===== src/rtl/dpram_port_arbiter.sv =====
// Round-robin sharing of dual-port RAM port A between the CPU data bus
// (requester 0) and the DMA/loader engine (requester 1).
module dpram_port_arbiter #(
  parameter int adr_width = 13,
  parameter int dat_width = 16
) (
  input  logic                 clk,
  input  logic                 rst,
  input  logic                 m0_req,
  input  logic                 m0_we,
  input  logic [adr_width-1:0] m0_adr,
  input  logic [dat_width-1:0] m0_wdat,
  output logic                 m0_ack,
  output logic [dat_width-1:0] m0_rdat,
  input  logic                 m1_req,
  input  logic                 m1_we,
  input  logic [adr_width-1:0] m1_adr,
  input  logic [dat_width-1:0] m1_wdat,
  output logic                 m1_ack,
  output logic [dat_width-1:0] m1_rdat,
  output logic                 busy,
  output logic                 ram_en,
  output logic                 ram_we,
  output logic [adr_width-1:0] ram_adr,
  output logic [dat_width-1:0] ram_wdat,
  input  logic [dat_width-1:0] ram_rdat
);

  typedef enum logic [1:0] {
    IDLE,
    ISSUE,
    RESP
  } state_t;

  state_t state;

  // last: requester granted most recently
  // owner: requester of the transaction in flight
  logic last;
  logic owner;

  logic                 pick1;
  logic                 sel_we;
  logic [adr_width-1:0] sel_adr;
  logic [dat_width-1:0] sel_wdat;

  // Winner select: a tie goes to the requester not granted last
  always_comb begin
    pick1 = 1'b0;
    unique case (1'b1)
      m0_req & m1_req:  pick1 = ~last;
      m1_req & ~m0_req: pick1 = 1'b1;
      default:          pick1 = 1'b0;
    endcase
  end

  // Mux the winner's access fields toward the port registers
  always_comb begin
    sel_we   = m0_we;
    sel_adr  = m0_adr;
    sel_wdat = m0_wdat;
    if (pick1) begin
      sel_we   = m1_we;
      sel_adr  = m1_adr;
      sel_wdat = m1_wdat;
    end
  end

  // Transaction sequencer with registered port A and ack outputs
  always_ff @(posedge clk or posedge rst) begin
    if (rst) begin
      state    <= IDLE;
      last     <= 1'b1;
      owner    <= 1'b0;
      busy     <= 1'b0;
      ram_en   <= 1'b0;
      ram_we   <= 1'b0;
      ram_adr  <= '0;
      ram_wdat <= '0;
      m0_ack   <= 1'b0;
      m1_ack   <= 1'b0;
    end else begin
      unique case (state)
        IDLE: begin
          if (m0_req | m1_req) begin
            state    <= ISSUE;
            busy     <= 1'b1;
            owner    <= pick1;
            last     <= pick1;
            ram_en   <= 1'b1;
            ram_we   <= sel_we;
            ram_adr  <= sel_adr;
            ram_wdat <= sel_wdat;
          end
        end
        ISSUE: begin
          state  <= RESP;
          ram_en <= 1'b0;
          ram_we <= 1'b0;
          m0_ack <= ~owner;
          m1_ack <= owner;
        end
        RESP: begin
          state  <= IDLE;
          busy   <= 1'b0;
          m0_ack <= 1'b0;
          m1_ack <= 1'b0;
        end
        default: begin
          state  <= IDLE;
          busy   <= 1'b0;
          ram_en <= 1'b0;
          ram_we <= 1'b0;
          m0_ack <= 1'b0;
          m1_ack <= 1'b0;
        end
      endcase
    end
  end

  // RAM output is registered; only the acked requester consumes it
  assign m0_rdat = ram_rdat;
  assign m1_rdat = ram_rdat;

endmodule

===== config.mk =====
export PLATFORM = ihp-sg13g2
export DESIGN_NAME = dpram_port_arbiter
export DESIGN_NICKNAME = d
export VERILOG_FILES = /design/src/rtl/dpram_port_arbiter.sv
export SDC_FILE = /design/constraint.sdc
export NUM_CORES = 1
export LEC_CHECK = 0
export BUFFER_PORTS_ARGS = -buffer_cell sg13g2_buf_1
export CAP_MARGIN = 25
export CORE_ASPECT_RATIO = 1.1
export CORE_MARGIN = 24
export CORE_UTILIZATION = 50
export CTS_BUF_LIST = sg13g2_buf_2 sg13g2_buf_4 sg13g2_buf_8
export DETAILED_ROUTE_END_ITERATION = 6
export PLACE_DENSITY = 0.9
export SYNTH_ARGS = -nofsm -noshare
export SYNTH_HDL_FRONTEND = slang
export SYNTH_SLANG_ARGS = --single-unit

===== constraint.sdc =====
create_clock -name clk -period 2.3 [get_ports clk]
set_input_delay 0.46 -clock clk [delete_from_list [all_inputs] [get_ports clk]]
set_output_delay 0.46 -clock clk [all_outputs]
set_load 0.1 [all_outputs]

Yosys cells after proc, flatten, opt, wreduce, memory -nomap -nowiden
Index checks and enable logic that the tools add are counted.
- bitwise gates (word level): 8
- muxes and demuxes: 13
- reductions and logical operators: 4
- equal/unequal tests: 3
- operators by type and width (kind ; number):
    $mux 16 ; 1
    $mux 13 ; 1
    $pmux 1 s2 ; 6
    $reduce_and 2->1 ; 3
    $not 1->1 ; 5
    $pmux 2 s2 ; 1
    $mux 1 ; 3
    $and 1x1->1 ; 2
    $eq 2x1->1 const B ; 1
    $eq 2x2->1 const B ; 1
    $logic_not 2->1 ; 1
    $mux 2 ; 1
    $ne 2x2->1 const B ; 1
    $or 1x1->1 ; 1
- bits in registers: 38
- input bits: 80
- output and inout bits: 66
- word-level logic and storage cells: 38

Logic depth before layout (Yosys ltp)
Gate-level depths: netlist of run 1.
- depth in word-level cells: 6
- gate-level depth with buffers: 5
- depth with buffers taken out: 3

Worst setup path before layout of run 1
OpenSTA, ideal clock, no wires.
- path type: input to output
- start point: in ram_rdat[0]
- end point: out m0_rdat[0]
- arrival time: 0.781 ns
- buffers on the path: 1
- stages: 1
- required time: 1.840 ns
- path slack: 1.059 ns
- cells stage by stage: buf_1
- RTL lines (element ; RTL line ; source):
    start, declared ; 26 ; input logic [dat_width-1:0] ram_rdat
    end, declared ; 14 ; output logic [dat_width-1:0] m0_rdat,
No word-level cell between the ends.

Worst setup path after layout of run 1
- start point: reg state[1]
- end point: reg ram_adr[2]
- longest elaborated chain between the ends: 2
- ends and longest elaborated chain (element ; RTL line ; source):
    start, declared ; 35 ; state_t state;
    start signal, assigned ; 72 ; state <= IDLE;
    start signal, assigned ; 86 ; state <= ISSUE;
    start signal, assigned ; 97 ; state <= RESP;
    $logic_not 2->1 ; 83 ; unique case (state)
    $reduce_and 2->1 (no source line) ; -- ;
    end signal, assigned ; 92 ; ram_adr <= sel_adr;
    end, declared ; 24 ; output logic [adr_width-1:0] ram_adr,
No other way between the ends.
A chain may end at the register's enable or synchronous reset.

==> results of run 1 <==
==> per-layer routing <==
layer / wire (um) / part of all wire
Metal5: 0 / 0
Metal4: 293 / 0.029
Metal2: 5480 / 0.55
Metal3: 4200 / 0.42
==> cells in the mapped netlist <==
master,count,area share
nor2_2,1,0.0028
buf_1,45,0.085
buf_4,3,0.011
nand2b_2,1,0.0038
buf_8,7,0.043
dfrbpq_1,38,0.48
nor2_1,1,0.0019
or2_1,1,0.0024
nand4_1,60,0.17
nand2_1,3,0.0057
nand3_1,30,0.071
nand2b_1,3,0.0071
inv_1,6,0.0085
a21oi_1,2,0.0047
and2_1,2,0.0047
nor2b_1,2,0.0047
o21ai_1,32,0.075
buf_2,4,0.0094
a22oi_1,2,0.0056
==> layout by cell type (no fill, tap or decap), drive strengths merged <==
cell type	n
a21oi	2
a22oi	2
and2	2
buf	146
dfrbpq	38
inv	8
nand2	3
nand2b	4
nand3	30
nand4	60
nor2	2
nor2b	2
o21ai	32
or2	1
==> cell families after synthesis <==
family | Yosys count | synth area share
AO/OA/AOI/OAI | 36 | 0.0858
buffers and inverters | 65 | 0.157
flip-flops | 38 | 0.484
AND/OR/NAND/NOR | 104 | 0.273
==> tightest hold or removal path, stage by stage (launching register included) <==
cell and delay, ns:
dfrbpq_1 0.18, inv_1 0.04, o21ai_1 0.05
==> metrics by stage <==
stage,setup WS (ns),instances,instance area [um^2]
after floorplan,0.971,243,3850
after CTS,0.942,332,4410
after detailed placement,0.721,321,4270
after global placement,0.780,321,4270
final,0.941,332,4410
after global routing,0.819,332,4410
==> layout make-up <==
type | instances | area, um^2
flip-flops and latches | 38 | 1860
multi-input cells | 140 | 1380
repair buffers | 137 | 996
inverters | 6 | 32.7
clock buffers | 9 | 131
fillers | 407 | 2850
clock inverters | 2 | 10.9
==> final timing paths <==
check,from,endpoint,depth (start not counted)
worst max register to register,state[1],ram_adr[2],6
worst min register to register,busy,busy,2
worst max-delay path,state[1],ram_adr[2],6
min in group asynchronous,rst,ram_adr[7],2
worst min-delay path,busy,busy,2
max in group asynchronous,rst,ram_wdat[9],4
==> power breakdown <==
| part | switching [W] | internal, W |
|---|---|---|
| sequential | 0.000109 | 0.00133 |
| clock | 0.000149 | 0.000146 |
| combinational | 0.00144 | 0.000343 |
==> metrics.md, run 1 <==
| Metric | Value |
|---|---|
| Hold Fails Final Rpt | `0` |
| N_diodes | `0` |
| Resize count post-CTS | `0` |
| Achievable frequency | `736 MHz` |
| Sequential fraction of the synthesis area | `0.484` |
| Drt drc | `0` |
| Clock skew | `0.00574 ns` |
| Maximum clock path buffer count | `2` |
| Core area | `about 7300 um^2` |
| I/O Pins | `146` |
| Slowest stage delay, CP | `0.23 ns` |
| Outcome | `finished clean` |
| Port-buffer cells | `a little under 100` |
| Vias in the first global route | `between 2,000 and 2,500` |
| Max reg flops | `16` |
| Overall routing resource usage | `0.0733` |
| Crit end category | `register` |
| Final setup fails | `0` |
| Row count | `23` |
| Tapcell Cnt | `0` |
| WP buf/inv | `3` |
| Leak pwr | `194 nW` |
| RSZ-0062 raised after global routing | `false` |
| Top Registers | `ram_wdat (16), ram_adr (13), state (2)` |
| Final #Nets | `412` |
| Gr busiest metal | `Metal2` |
| Post-synthesis sequential element count | `38` |
| Worst-path clk slew | `0.04 ns` |
| Initial DRT Pass Iterations | `4` |
| Crit-path cells | `nor2_1 -> buf_2 -> buf_1 -> buf_1 -> nand4_1 -> nand3_1` |
| Final core occ | `0.608` |
| Synth Area per Inst | `15.8 um^2` |
| CP Data Arrival Time | `between 1 and 1.5 ns` |
| Vias per inst | `6.31` |
| Hold slack | `about 0.29 ns` |
| Routed WL | `~10000 um` |
| Mapped Nets | `323` |
| Die ar. | `between 15,000 and 20,000 um^2` |
| CTS tree | `built` |
| Largest Register | `ram_wdat` |
| Area grow syn2layout | `14.7%` |
| Reg2reg setup slack | `0.94 ns` |
| Share of cells above drive strength 1 | `0.0361` |
| CTS Hold Buffers Added | `0` |
| GP Congestion | `0.552` |
| Chip height | `140 um` |
| PD cells | `approximately 800 nW/um^2` |
| Grt Metal2 use | `0.196` |
| Netlist cell types | `19` |
| DIE WIDTH | `132 um` |
| Max-fanout violation count | `0` |
| Metal4 Use GR | `0.000998` |
| Post-route ant nets | `0` |
| Slew Viols, Final | `0` |
| Minimum clock period | `1.36 ns` |
| Setup CP Type | `register to register` |
| HP Class | `register to register` |
| Metal3 GRT Util | `0.107` |
| Initial Util | `0.530` |
| Worst skew pair latency | `0.23 ns` |
| Max cap viols | `0` |
| VDD IR max | `7510 uV` |
| Worst-path maximum fanout | `8` |
| Largest net degree at the start of global routing | `9` |
| Power, Total | `0.00351 W` |
| Clock sink count | `38` |
| Worst setup SP type | `register` |
| Slew margin rel. | `0.825` |
| Post-Syn Instances | `243` |
| Vias | `2,095` |
| GRT overflow | `0` |
| Period utilization | `0.591` |
| Initial antenna violation count | `0` |
| Slew @ Worst Pin | `0.439 ns` |
| DR WL/cell | `roughly 30 um` |
| Mapped Area | `3850 um^2` |
| CP top delay family | `buffers and inverters` |
| DR iter-0 viols | `155` |
| H-tree Lvls | `3` |
| Yosys warnings | `1` |
| CTS Buf Count | `9` |
| First-pass GRT wire length | `14,800 um` |
| Post-DP HPWL | `just over 8000 um` |
| Crit-path slowest cell | `dfrbpq_1` |
| Most frequent CP cell | `buf_1` |
| # Post-CTS Setup Buffers | `0` |
| Setup TNS | `0 ns` |
| WP data required | `between 2 and 2.5 ns` |
| Root buffer cell | `buf_4` |
(Power assumes the default switching activity.)
==> run 2, diff against run 1 <==
Settings changed: CORE_UTILIZATION 50 to 46, PLACE_DENSITY 0.9 to 0.83.
Clock period 2.3 ns to 1.3 ns, I/O delays scaled along.
==> run 2 against run 1 <==
Net effect:
- clock power is 80% higher
- first-iteration DRC count is 53% higher
- clock skew is 0.00094 ns lower
- count of clock-buffer cells in the layout stayed put
- critical path depth stayed put
- die area is 5.6% higher
- utilization is 3.8 points lower
- maximum frequency is 17% higher
- wire length is 2.5% higher
- register-to-register slack worse by 0.81 ns
- sequential cell count stayed put
- global-route usage is 0.11 points lower
==> metrics.md, run 2 (synthesized netlist as in run 1, its figures left out) <==
| Metric | Value |
|---|---|
| Metal2 wire length | `5520 um (+0.71%)` |
| DR iter-0 viols | `237 (+53%)` |
| CTS tree | `built` |
| Comb power frac | `0.511 (+0.005)` |
| Register area | `1860 um^2 (unchanged)` |
| Routed WL | `10,200 um (+2.5%)` |
| Vias per inst | `6.40 (+1.5%)` |
| Final setup fails | `0 (unchanged)` |
| CP Data Arrival Time | `1.27 ns (-0.20 ns)` |
| Hold Fails Final Rpt | `0 (unchanged)` |
| I/O Pins | `146 (unchanged)` |
| Vias in the first global route | `2,072 (-2.8%)` |
| Max cap viols | `0 (unchanged)` |
| Setup CP Type | `register to register` |
| Root buffer cell | `buf_4` |
| HP Class | `primary input to register` |
| Clock skew | `0.00480 ns (-0.000938 ns)` |
| Commonest non-fill, non-tap cell in the layout | `buf_1` |
| Slew margin rel. | `0.822 (-0.00269)` |
| GRT overflow | `0 (unchanged)` |
| Drt drc | `0 (unchanged)` |
| Share of cells above drive strength 1 | `0.0534 (+0.0173)` |
| Maximum clock path buffer count | `2 (unchanged)` |
| Metal4 routed WL | `349 um (+19%)` |
| Flop pwr share | `0.404 (-0.006)` |
| GP Congestion | `0.538 (-2.5%)` |
| Initial Util | `0.488 (-0.0417)` |
| DR WL/cell | `30.3 um (+0.94%)` |
| # Post-CTS Setup Buffers | `0 (unchanged)` |
| Post-DP HPWL | `8320 um (+1.3%)` |
| Port-buffer cells | `97 (unchanged)` |
| Most frequent cells in the layout | `buf_1, nand4_1, dfrbpq_1` |
| Resize count post-CTS | `0 (unchanged)` |
| Leak pwr | `231 nW (+19%)` |
| CTS Buf Count | `9 (unchanged)` |
| First-pass GRT wire length | `14,900 um (+1.3%)` |
| VDD IR max | `9320 uV (+24%)` |
| Chip height | `144 um (+2.8%)` |
| P_sw | `0.00299 W (+77%)` |
| CTS Hold Buffers Added | `0 (unchanged)` |
| Overall routing resource usage | `0.0722 (-0.00110)` |
| WP data required | `1.41 ns (-1.00 ns)` |
| Minimum clock period | `1.16 ns (-0.194 ns)` |
| Row count | `24 (+4.3%)` |
| Max-fanout violation count | `0 (unchanged)` |
| Achievable frequency | `859 MHz (+17%)` |
| Worst setup SP type | `register` |
| Max reg flops | `16 (unchanged)` |
| Slew @ Worst Pin | `0.446 ns (+0.00673 ns)` |
| Largest net degree at the start of global routing | `9 (unchanged)` |
| RSZ-0062 raised after global routing | `false` |
| Crit end category | `register` |
| Largest Register | `ram_wdat` |
| Fillers | `449 (+10%)` |
| DIE WIDTH | `135 um (+2.7%)` |
| Metal3 wire length | `4350 um (+3.6%)` |
| Power share of the clock group | `0.085 (about the same)` |
| H-tree Lvls | `3 (unchanged)` |
| Slew Viols, Final | `0 (unchanged)` |
| Worst-path clk slew | `0.04 ns (about the same)` |
| Multi-input gate area | `1380 um^2 (unchanged)` |
| Final core occ | `0.570 (-0.0382)` |
| Clock sink count | `38 (unchanged)` |
| Outcome | `finished clean` |
| Core area | `7880 um^2 (+8.5%)` |
| Setup TNS | `0 ns (unchanged)` |
| Worst skew pair latency | `0.23 ns (about the same)` |
| Internal power | `0.00328 W (+80%)` |
| Final #Nets | `417 (+1.2%)` |
| Initial DRT Pass Iterations | `4 (unchanged)` |
| Period utilization | `0.896 (+0.305)` |
| Vias | `2,158 (+3.0%)` |
| Sw Share | `0.477 (-0.00493)` |
| PD cells | `1400 nW/um^2 (+76%)` |
| Tapcell Cnt | `0 (unchanged)` |
| Top Registers | `ram_wdat (16), ram_adr (13), state (2)` |
| Post-route ant nets | `0 (unchanged)` |
| Die ar. | `19,500 um^2 (+5.6%)` |
| Area grow syn2layout | `16.7%` |
| Worst-path maximum fanout | `8 (unchanged)` |
| N_diodes | `0 (unchanged)` |
| Initial antenna violation count | `0 (unchanged)` |
[run 2: through the flow]
step,power (W),cell area [um^2],cells,hold WS [ns],setup WS (ns)
2_1_floorplan,0.00554,3850,243,0.271,0.171
3_3_place_gp,0.00572,4350,326,0.284,0.194
3_5_place_dp,0.00578,4350,326,0.283,0.169
4_1_cts,0.00631,4490,337,0.203,0.140
5_1_grt,0.00658,4490,337,0.186,0.0442
6_report,0.00627,4490,337,0.208,0.136
[run 2: critical path, stage by stage, from the launching register on]
cell      delay [ns]
dfrbpq_1        0.23
nor2_1          0.16
buf_2           0.15
buf_1           0.17
buf_1           0.13
nand4_1         0.14
nand3_1         0.06
[run 2: power by group through the flow]
stage,combinational (W),sequential [W],clock (W)
after global routing,0.00341,0.00258,0.000596
final,0.00321,0.00253,0.000532
after floorplan,0.00136,0.00418,0
after CTS,0.00323,0.00254,0.000543
after global placement,0.00317,0.00255,0
after detailed placement,0.00322,0.00256,0
[run 2: final timing paths]
check	endpoint	depth (start not counted)	slack, ns	startpoint
worst min-delay path	ram_adr[3]	3	0.21	m1_adr[3]
min in group asynchronous	ram_wdat[0]	2	0.41	rst
worst min register to register	busy	2	0.29	busy
max in group asynchronous	ram_wdat[14]	3	0.59	rst
worst max register to register	ram_adr[8]	6	0.14	state[1]
worst max-delay path	ram_adr[8]	6	0.14	state[1]
[run 2: routing by layer]
metal / vias up / GRT usage / share of wire
Metal5: - / 0 / 0
Metal4: 0 / 0.000727 / 0.034
Metal3: 74 / 0.103 / 0.43
Metal2: 1001 / 0.196 / 0.54
Metal1: 1083 / - / -
[run 2: layout make-up]
class / count / area share
multi-input combinational: 140 / 0.308
sequential: 38 / 0.415
timing repair buffer: 142 / 0.239
clock inverter: 2 / 0.00242
inverter: 6 / 0.00727
clock buffer: 9 / 0.0291
==> run 3, diff against run 2 <==
Settings changed: CORE_UTILIZATION 46 to 50, PLACE_DENSITY 0.83 to 0.9.
Clock period 1.3 ns to 1.4 ns, I/O delays scaled along.
==> run 3 against run 2 <==
Net effect:
- critical path depth fell by 1
- maximum frequency rose by 7.9%
- clock power fell by 10%
- global-route usage barely moved
- cell count fell by 1.5%
- total power fell by 8.3%
- cell area fell by 1.5%
- via count fell by 3.6%
- sequential power fell by 7%
- sequential share of layout area rose by 0.63 points
- register-to-register slack improved by 0.18 ns
==> metrics.md, run 3 (synthesized netlist as in run 1, its figures left out) <==
| Metric | Value |
|---|---|
| Top Registers | `ram_wdat (16), ram_adr (13), state (2)` |
| Crit end category | `register` |
| PD cells | `1300 nW/um^2 (-6.9%)` |
| CTS Buf Count | `9 (unchanged)` |
| Worst setup SP type | `register` |
| Worst-path maximum fanout | `8 (unchanged)` |
| CTS Hold Buffers Added | `0 (unchanged)` |
| Cells after DPL | `321 (-1.5%)` |
| DR WL/cell | `29.2 um (-3.8%)` |
| Post-DP HPWL | `8070 um (-3.1%)` |
| Final #Nets | `412 (-1.2%)` |
| Placed cell area | `4280 um^2 (-1.5%)` |
| Port-buffer cells | `97 (unchanged)` |
| P_sw | `0.00275 W (-8.1%)` |
| Achievable frequency | `927 MHz (+7.9%)` |
| Internal power | `0.00300 W (-8.5%)` |
| Max cap viols | `0 (unchanged)` |
| # Post-CTS Setup Buffers | `0 (unchanged)` |
| Largest net degree at the start of global routing | `9 (unchanged)` |
| Worst Hold End | `ram_adr[2]` |
| Vias per inst | `6.27 (-2.1%)` |
| N_diodes | `0 (unchanged)` |
| Max reg flops | `16 (unchanged)` |
| Share of cells above drive strength 1 | `0.0512 (-0.00221)` |
| DIE WIDTH | `132 um (-2.6%)` |
| Setup CP Type | `register to register` |
| Flop pwr share | `0.408 (+0.004)` |
| Power share of the clock group | `0.083 (-0.002)` |
| Most frequent cells in the layout | `buf_1, nand4_1, dfrbpq_1` |
| Period utilization | `0.771 (-0.125)` |
| VDD IR max | `10,900 uV (+17%)` |
| Outcome | `finished clean` |
| Slew margin rel. | `0.819 (-0.00305)` |
| First-pass GRT wire length | `14,400 um (-3.6%)` |
| Metal3 wire length | `4200 um (-3.6%)` |
| Largest Register | `ram_wdat` |
| Resize count post-CTS | `0 (unchanged)` |
| CTS tree | `built` |
| WP data required | `1.51 ns (+0.10 ns)` |
| Reg2reg start | `state[1]` |
| Routed WL | `9690 um (-5.2%)` |
| R2R cell count | `5 (-1)` |
| Worst skew pair latency | `0.23 ns (about the same)` |
| Worst-path clk slew | `0.04 ns (about the same)` |
| Area grow syn2layout | `14.9%` |
| Fillers | `395 (-12%)` |
| H-tree Lvls | `3 (unchanged)` |
| Chip height | `140 um (-2.7%)` |
| HP Class | `primary input to register` |
| Row count | `23 (-4.2%)` |
| Pre-CTS worst setup slack | `0.228 ns (+0.0589 ns)` |
| Reg2reg setup slack | `0.32 ns (+0.18 ns)` |
| GRT overflow | `0 (unchanged)` |
| Drt drc | `0 (unchanged)` |
| Finished Cell Area | `4420 um^2 (-1.5%)` |
| Worst hold stages | `3 (unchanged)` |
| Comb power frac | `0.509 (-0.002)` |
| Hold Fails Final Rpt | `0 (unchanged)` |
| Vias in the first global route | `2,074 (+0.097%)` |
| CP Data Arrival Time | `1.19 ns (-0.08 ns)` |
| Fin cells | `332 (-1.5%)` |
| I/O Pins | `146 (unchanged)` |
| Final worst setup slack | `0.321 ns (+0.185 ns)` |
| Sw Share | `0.478 (+0.00120)` |
| Metal4 routed WL | `358 um (+2.6%)` |
| Tapcell Cnt | `0 (unchanged)` |
| Slew @ Worst Pin | `0.454 ns (+0.00765 ns)` |
| Die ar. | `18,400 um^2 (-5.3%)` |
| Initial Util | `0.530 (+0.0417)` |
| DR iter-0 viols | `214 (-9.7%)` |
| Root buffer cell | `buf_4` |
| Vias | `2,081 (-3.6%)` |
| Maximum clock path buffer count | `2 (unchanged)` |
| Initial DRT Pass Iterations | `4 (unchanged)` |
| GP Congestion | `0.554 (+2.9%)` |
| Post-route ant nets | `0 (unchanged)` |
| Max-fanout violation count | `0 (unchanged)` |
| Clock skew | `0.00427 ns (-0.000527 ns)` |
| Clock sink count | `38 (unchanged)` |
| Final setup fails | `0 (unchanged)` |
| Overall routing resource usage | `0.0722 (about the same)` |
| RSZ-0062 raised after global routing | `false` |
| Setup TNS | `0 ns (unchanged)` |
| Leak pwr | `197 nW (-15%)` |
| Minimum clock period | `1.08 ns (-0.0849 ns)` |
| HP Start | `m1_adr[2]` |
| Initial antenna violation count | `0 (unchanged)` |
| Critical R2R Capture | `ram_wdat[6]` |
| Metal2 wire length | `5130 um (-7.1%)` |
| Setup crit start | `state[1]` |
| Slew Viols, Final | `0 (unchanged)` |
| Commonest non-fill, non-tap cell in the layout | `buf_1` |
| Core area | `7260 um^2 (-7.9%)` |
-- run 3: cell count changes in the layout (fill, tap and decap cells not counted), sizes merged --
cell and delta:
buf -5
-- run 3: worst max-delay path: stages, from the launching register on --
cell and delay [ns]:
dfrbpq_1 0.23, nor2_1 0.19, buf_2 0.18, buf_1 0.16, nand4_1 0.16, nand3_1 0.06
-- run 3: power by group through the flow --
stage / combinational [W] / sequential [W] / clock (W)
CTS: 0.00294 / 0.00235 / 0.000484
detailed placement: 0.00293 / 0.00237 / 0
global placement: 0.00290 / 0.00235 / 0
finish: 0.00293 / 0.00235 / 0.000477
global route: 0.00310 / 0.00239 / 0.000520
floorplan: 0.00126 / 0.00389 / 0
-- run 3: layer usage --
layer | vias up | GRT usage | part of all wire
Metal1 | 1072 | - | -
Metal2 | 934 | 0.193 | 0.53
Metal3 | 75 | 0.106 | 0.43
Metal4 | 0 | 0.000998 | 0.037
Metal5 | - | 0 | 0
-- run 3: worst max-delay path by stage --
stage	endpoint	cells past startpoint	slack [ns]
after global routing	ram_wdat[11]	5	0.19
final	ram_wdat[6]	5	0.32
after floorplan	busy	1	0.25
after detailed placement	ram_wdat[14]	6	0.23
after global placement	ram_wdat[3]	5	0.30
after CTS	ram_wdat[6]	5	0.30
-- run 3: stage by stage --
step	power, W	util	hold WS [ns]
5_1_grt	0.00601	0.609	0.215
6_report	0.00575	0.609	0.231
3_5_place_dp	0.00530	0.590	0.294
3_3_place_gp	0.00525	0.590	0.279
2_1_floorplan	0.00515	-	0.271
4_1_cts	0.00578	0.609	0.226
-- run 3: area by class of cell --
class / instances / area [um^2] / area share
Sequential cell: 38 / 1860 / 0.421
Multi-Input combinational cell: 140 / 1380 / 0.313
Inverter: 6 / 32.7 / 0.00738
Clock inverter: 2 / 10.9 / 0.00246
Timing Repair Buffer: 137 / 1010 / 0.227
Clock buffer: 9 / 131 / 0.0295
